## src/rtl/difftest_arch_event_queue.sv

```systemverilog
// Multi-channel architectural event queue: per-channel pending registers, round-robin
// arbitration into a shared FIFO, sequence stamping and saturating drop accounting.
module difftest_arch_event_queue #(
   parameter int unsigned NUM_CH  = 2,
   parameter int unsigned DEPTH   = 8,
   parameter int unsigned CAUSE_W = 32,
   parameter int unsigned PC_W    = 64,
   parameter int unsigned INST_W  = 32,
   parameter int unsigned CORE_W  = 8,
   parameter int unsigned SEQ_W   = 16
) (
   input  logic                        clock,
   input  logic                        reset,
   input  logic [NUM_CH-1:0]           in_valid,
   input  logic [NUM_CH*CAUSE_W-1:0]   in_interrupt,
   input  logic [NUM_CH*CAUSE_W-1:0]   in_exception,
   input  logic [NUM_CH*PC_W-1:0]      in_pc,
   input  logic [NUM_CH*INST_W-1:0]    in_inst,
   input  logic [NUM_CH*CORE_W-1:0]    in_coreid,
   output logic                        out_valid,
   input  logic                        out_ready,
   output logic [2:0]                  out_chan,
   output logic [CAUSE_W-1:0]          out_interrupt,
   output logic [CAUSE_W-1:0]          out_exception,
   output logic [PC_W-1:0]             out_pc,
   output logic [INST_W-1:0]           out_inst,
   output logic [CORE_W-1:0]           out_coreid,
   output logic [SEQ_W-1:0]            out_seq,
   output logic [$clog2(DEPTH):0]      occupancy,
   output logic [15:0]                 drop_count
);

   localparam int unsigned PTR_W = $clog2(DEPTH);

   typedef struct packed {
      logic [CAUSE_W-1:0] intr;
      logic [CAUSE_W-1:0] exc;
      logic [PC_W-1:0]    pc;
      logic [INST_W-1:0]  inst;
      logic [CORE_W-1:0]  core;
   } payload_t;

   typedef struct packed {
      logic [2:0]       chan;
      logic [SEQ_W-1:0] seq;
      payload_t         pay;
   } entry_t;

   payload_t             in_pay [NUM_CH];
   payload_t             pend_q [NUM_CH];
   payload_t             pend_d [NUM_CH];
   logic [NUM_CH-1:0]    pend_full_q, pend_full_d;
   logic [2:0]           rr_ptr_q;
   logic [SEQ_W-1:0]     seq_q;
   logic [15:0]          drop_q, drop_d;
   logic [3:0]           drop_inc;
   logic [16:0]          drop_sum;

   entry_t               mem_q [DEPTH];
   entry_t               head;
   logic [PTR_W-1:0]     wr_ptr_q, rd_ptr_q;
   logic [PTR_W:0]       count_q, count_d;

   logic                 grant_any, grant, push, pop, full, empty;
   logic [2:0]           grant_idx;
   payload_t             grant_pay;

   for (genvar i = 0; i < NUM_CH; i++) begin : g_unpack
      assign in_pay[i].intr = in_interrupt[i*CAUSE_W +: CAUSE_W];
      assign in_pay[i].exc  = in_exception[i*CAUSE_W +: CAUSE_W];
      assign in_pay[i].pc   = in_pc[i*PC_W +: PC_W];
      assign in_pay[i].inst = in_inst[i*INST_W +: INST_W];
      assign in_pay[i].core = in_coreid[i*CORE_W +: CORE_W];
   end

   assign empty = (count_q == '0);
   assign full  = (count_q == (PTR_W+1)'(DEPTH));
   assign pop   = !empty && out_ready;
   assign grant = grant_any && (!full || pop);
   assign push  = grant;

   // Pick the full channel at the smallest rotated distance from rr_ptr.
   always_comb begin
      int unsigned d;
      int unsigned best_d;
      grant_any = 1'b0;
      grant_idx = '0;
      grant_pay = '0;
      best_d    = NUM_CH;
      for (int unsigned j = 0; j < NUM_CH; j++) begin
         d = (j + NUM_CH - 32'(rr_ptr_q)) % NUM_CH;
         if (pend_full_q[j] && (d < best_d)) begin
            best_d    = d;
            grant_any = 1'b1;
            grant_idx = 3'(j);
            grant_pay = pend_q[j];
         end
      end
   end

   always_comb begin
      drop_inc    = '0;
      pend_full_d = pend_full_q;
      for (int unsigned i = 0; i < NUM_CH; i++) begin
         pend_d[i] = pend_q[i];
         if (in_valid[i]) begin
            if (!pend_full_q[i] || (grant && (grant_idx == 3'(i)))) begin
               pend_d[i]      = in_pay[i];
               pend_full_d[i] = 1'b1;
            end else begin
               drop_inc = drop_inc + 4'd1;
            end
         end else if (grant && (grant_idx == 3'(i))) begin
            pend_full_d[i] = 1'b0;
         end
      end
      drop_sum = {1'b0, drop_q} + 17'(drop_inc);
      drop_d   = drop_sum[16] ? 16'hFFFF : drop_sum[15:0];
   end

   always_comb begin
      count_d = count_q;
      if (push && !pop) begin
         count_d = count_q + 1'b1;
      end else if (pop && !push) begin
         count_d = count_q - 1'b1;
      end
   end

   always_ff @(posedge clock or negedge reset) begin
      if (!reset) begin
         for (int unsigned i = 0; i < NUM_CH; i++) begin
            pend_q[i] <= '0;
         end
         pend_full_q <= '0;
         rr_ptr_q    <= '0;
         seq_q       <= '0;
         drop_q      <= '0;
         wr_ptr_q    <= '0;
         rd_ptr_q    <= '0;
         count_q     <= '0;
      end else begin
         for (int unsigned i = 0; i < NUM_CH; i++) begin
            pend_q[i] <= pend_d[i];
         end
         pend_full_q <= pend_full_d;
         drop_q      <= drop_d;
         count_q     <= count_d;
         if (grant) begin
            rr_ptr_q <= (grant_idx == 3'(NUM_CH - 1)) ? 3'd0 : grant_idx + 3'd1;
            seq_q    <= seq_q + 1'b1;
            wr_ptr_q <= wr_ptr_q + 1'b1;
         end
         if (pop) begin
            rd_ptr_q <= rd_ptr_q + 1'b1;
         end
      end
   end

   // Storage needs no reset: the head is masked while the FIFO is empty.
   always_ff @(posedge clock) begin
      if (push) begin
         mem_q[wr_ptr_q] <= '{chan: grant_idx, seq: seq_q, pay: grant_pay};
      end
   end

   always_comb begin
      head          = empty ? '0 : mem_q[rd_ptr_q];
      out_valid     = !empty;
      out_chan      = head.chan;
      out_seq       = head.seq;
      out_interrupt = head.pay.intr;
      out_exception = head.pay.exc;
      out_pc        = head.pay.pc;
      out_inst      = head.pay.inst;
      out_coreid    = head.pay.core;
      occupancy     = count_q;
      drop_count    = drop_q;
   end

endmodule

```

## config.mk

```make
export PLATFORM = ihp-sg13g2
export DESIGN_NAME = difftest_arch_event_queue
export DESIGN_NICKNAME = d
export VERILOG_FILES = /design/src/rtl/difftest_arch_event_queue.sv
export SDC_FILE = /design/constraint.sdc
export NUM_CORES = 2
export LEC_CHECK = 0
export ABC_AREA = 0
export ABC_CLOCK_PERIOD_IN_PS = 1750
export BUFFER_PORTS_ARGS = -buffer_cell sg13g2_buf_2
export CELL_PAD_IN_SITES_DETAIL_PLACEMENT = 1
export CELL_PAD_IN_SITES_GLOBAL_PLACEMENT = 1
export CORE_MARGIN = 20
export CORE_UTILIZATION = 40
export DETAILED_ROUTE_END_ITERATION = 12
export HOLD_SLACK_MARGIN = 0.05
export PLACE_DENSITY = 0.69
export SLEW_MARGIN = 30
export SYNTH_ARGS = -nofsm -noshare
export SYNTH_HDL_FRONTEND = slang
export SYNTH_SLANG_ARGS = --single-unit
```

## constraint.sdc

```tcl
create_clock -name clock -period 1.75 [get_ports clock]
set_input_delay 0.175 -clock clock [delete_from_list [all_inputs] [get_ports clock]]
set_output_delay 0.175 -clock clock [all_outputs]
set_load 0.02 [all_outputs]
```

==> metrics.md <==
| Metric | Value |
|---|---|
| WL per Instance | `around 35 um` |
| First-pass GRT wire length | `roughly 550000 um` |
| Port bufs | `546` |
| GRT Util Overall | `a little over a tenth` |
| Critical Path RT | `1.57 ns` |
| Yosys reg bits | `approximately 1.9k` |
| Post-DR vias/cell | `5.96` |
| Seq pwr share | `about 43%` |
| RSZ-0062 raised after global routing | `true` |
| Int Pwr | `approximately 0.14 W` |
| Metal2 WL | `approximately 210000 um` |
| Total wire length | `~380000 um` |
| Failing checks | `fanout limit, setup timing` |
| Total negative slack | `-2.63 ns` |
| Final critical-path setup slack | `-0.0948 ns` |
| Delay-heaviest family, CP | `buffers and inverters` |
| Cell Pwr Density | `between 900 and 1000 mW/mm^2` |
| Clk slew on worst S/H paths | `0.02 ns` |
| Fin crit period | `1.84 ns` |
| Clock power share | `between 20% and 30%` |
| Crit path top cell by count | `buf_16` |
| Hold Path Class | `primary input to flip-flop` |
| Worst-path cell chain | `buf_16, buf_1, buf_8, buf_16, buf_16, mux4_1, nand2b_1, a21oi_2, buf_2` |
| Congestion Overflow GR | `0` |
| WP data arrival | `1.67 ns` |
| Longest Clk Path Bufs | `4` |
| Max-fanout violation count | `1` |
| # Taps | `0` |
| Die height | `roughly 670 um` |
| TritonCTS clock tree | `done` |
| Final period util | `105%` |
| Syn. warnings | `1` |
| Hpwl dp | `around 270000 um` |
| Vias post-DR | `between 60k and 70k` |
| Metal4 wire len | `roughly 6000 um` |
| Reg2reg end | `mem_q[1][172]$_DFFE_PP_` |
| Worst Setup EP | `out_inst[13]` |
| Maximum vdd drop | `~0.025 V` |
| Clk sink count | `around 1.9k` |
| Finished Layout Cells | `about 11k` |
| Avg Inst Size Synth | `about 22 sq um` |
| Reg2reg start | `occupancy[0]$_DFFE_PN0P_` |
| Beginning of the worst hold path | `out_ready` |
| Pre-antenna DRT Iters | `4` |
| Largest net degree at the start of global routing | `17` |
| Yosys cell types | `39` |
| Syn Inst Count | `roughly 7.3k` |
| Crit-path max cell delay | `0.25 ns` |
| Max cap viols | `0` |
| Worst Setup End Kind | `output pin` |
| Fill cell count | `roughly 23k` |
| Combinational Power Share | `approximately a third` |
| Final setup skew | `approximately 0.016 ns` |
| Metal3 routed WL | `159000 um` |
| CTS buffer count | `314` |
| Share of layout cells above drive strength 1 | `between 15 and 20%` |
| Final Max Slew Viols | `0` |
| Buf/Inv on CP | `6` |
| Cell Area, Synth | `0.158 sq mm` |
| Final Hold Vio Count | `0` |
| Die area | `roughly 0.45 sq mm` |
| Hold Path Depth | `4` |
| Cell depth of the worst setup path | `9` |
| Outcome | `complete, but fails checks` |
| DRT iter0 DRCs | `~2.7k` |
| Top Metal Used | `Metal4` |
| Worst setup SP type | `flip-flop` |
| Routability cong. | `approximately 0.52` |
| CP startpoint | `rd_ptr_q[0]$_DFFE_PN0P_` |
| Worst skew pair latency | `~0.46 ns` |
| Slew of the pin with the lowest slew margin | `roughly 0.50 ns` |
| Dpl cells | `between 9k and 10k` |
| Sequential share of the synthesized area | `between 50% and 60%` |
| Antenna viol nets, final | `0` |
| DRC violations left | `0` |
| CP max-delay cell | `dfrbpq_2` |
| Number of placement rows | `~170` |
| Vias in the first global route | `a little under 70k` |
| Initial Util | `approximately two fifths` |
| Max Fanout on Critical Path | `8` |
| R2r setup slk | `approximately 0.08 ns` |
| Antenna cells | `0` |
| LEAKAGE | `12400 nW` |
| Core box area | `between 0.3 and 0.4 sq mm` |
| Die width | `669 um` |
| Initial antenna violation count | `5` |
| P_sw | `a little over 0.05 W` |
| Io pins | `about 550` |
| Htree depth | `6` |
| Slew HR | `between 70% and 80%` |
| Sw Share | `approximately a quarter` |
| R2R cell count | `9` |
| CP Class | `flip-flop to output pin` |
| Final setup fails | `between 80 and 90` |
| Area growth, synth to finish | `30.8%` |
| Worst hold slack | `0.231 ns` |
| Highest clock rate | `roughly 540 MHz` |
| CTS Root Cell | `buf_16` |
| Post-synth top flop | `dfrbpq_1` |
| Layout Nets | `roughly 11k` |
[per-layer routing]
layer | track usage [%] | vias to the layer above
Metal5 | 0 | -
Metal4 | 0.147 | 0
Metal3 | 16.4 | 742
Metal2 | 26.3 | 30200
Metal1 | - | 32400
[power by group through the flow]
| stage | sequential (W) | clock [W] | combinational, W |
|---|---|---|---|
| final | 0.0840 | 0.0420 | 0.0680 |
| after CTS | 0.0840 | 0.0421 | 0.0648 |
| after global placement | 0.0838 | 0 | 0.0527 |
| after floorplan | 0.0821 | 0 | 0.0383 |
| after global routing | 0.0851 | 0.0439 | 0.0733 |
| after detailed placement | 0.0844 | 0 | 0.0540 |
[layout make-up]
type                            instances  area [sq um]  share of cell area [%]
Clock buffer                          338         15300                    7.40
Timing Repair Buffer                 2334         33300                    16.1
Tie cell                             1482         10800                    5.20
Multi-Input combinational cell       4606         56300                    27.2
Inverter                                9          61.7                  0.0298
Sequential cell                      1861         91200                    44.1
[cells in the final DEF (no fill, tap or decap), types with 5 or more instances in the layout]
master	n
a21oi_1	174
a21oi_2	191
and2_1	6
and3_1	172
and4_1	6
buf_1	679
buf_16	479
buf_2	684
buf_4	148
buf_8	338
dfrbpq_1	1856
dfrbpq_2	5
dlygate4sd3_1	344
inv_1	8
mux2_1	476
mux4_1	370
nand2_1	1455
nand2_2	108
nand2b_1	189
nand3_1	18
nand4_1	17
nor2_1	13
o21ai_1	1361
tiehi	1480
xnor2_1	19
xor2_1	5
[tightest hold or removal path, stage by stage]
cell and delay (ns):
buf_2 0.08, buf_1 0.22, nand3_1 0.10, xnor2_1 0.05
[synth_stat cells, drive strengths merged (2+ instances only)]
master	count	area share, %
dfrbpq	1861	58
nand2	1563	7.2
o21ai	1361	7.8
buf	809	7.7
mux2	477	5.5
mux4	370	8.9
a21oi	365	2.1
nand2b	190	1.1
and3	172	1.4
xnor2	19	0.17
nand3	18	0.10
nand4	17	0.12
nor2	14	0.067
inv	9	0.031
and2	7	0.041
and4	6	0.055
nor2b	5	0.031
xor2	5	0.046
a21o	3	0.024
a22oi	3	0.021
nor3	3	0.022
or2	3	0.017
or3	2	0.016
[flip-flops by register name (all words and copies together) (netlist names)]
signal	cells
rd_ptr_q	3
seq_q	16
mem_q	1480
wr_ptr_q	3
occupancy	4
rr_ptr_q	1
drop_count	16
pend_full_q	2
pend_q	336
[worst min path at each step]
| stage | endpoint | slack [ns] |
|---|---|---|
| 6_report | rd_ptr_q[1]$_DFFE_PN0P_ | 0.23 |
| 3_3_place_gp | mem_q[2][20]$_DFFE_PP_ | 0.27 |
| 5_1_grt | pend_q[43]$_DFFE_PN0P_ | 0.05 |
| 4_1_cts | pend_q[252]$_DFFE_PN0P_ | 0.05 |
| 2_1_floorplan | mem_q[1][100]$_DFFE_PP_ | 0.26 |
| 3_5_place_dp | mem_q[6][83]$_DFFE_PP_ | 0.28 |
[through the flow]
stage               setup slack [ns]  instance area [sq um]  total power, W  util (%)
floorplan                      0.393                 169000           0.120         -
global placement             -0.0535                 175000           0.136      44.7
detailed placement            -0.337                 175000           0.138      44.7
CTS                           -0.318                 204000           0.191      52.0
global route                  -0.382                 207000           0.202      52.8
finish                       -0.0948                 207000           0.194      52.8
[what timing repair did]
item / 4_1_cts / 5_1_grt
setup buffers: 55 / 84
pin swaps: 120 / 106
endpoints found under the setup margin: 258 / 505
hold buffers: 343 / 1
gates resized for setup: 816 / 325
hold endpoints to repair: 338 / 1
[cells by family after synthesis]
group                  count (synthesis)  synth area share [%]
XOR/XNOR                              24                 0.220
multiplexers                         847                  14.4
AND/OR/NAND/NOR                     2002                  10.1
other                                  2               0.00917
flip-flops                          1861                  57.6
AO/OA/AOI/OAI                       1733                  9.95
buffers and inverters                818                  7.70
Note: power is estimated with default switching activity, not from simulation.
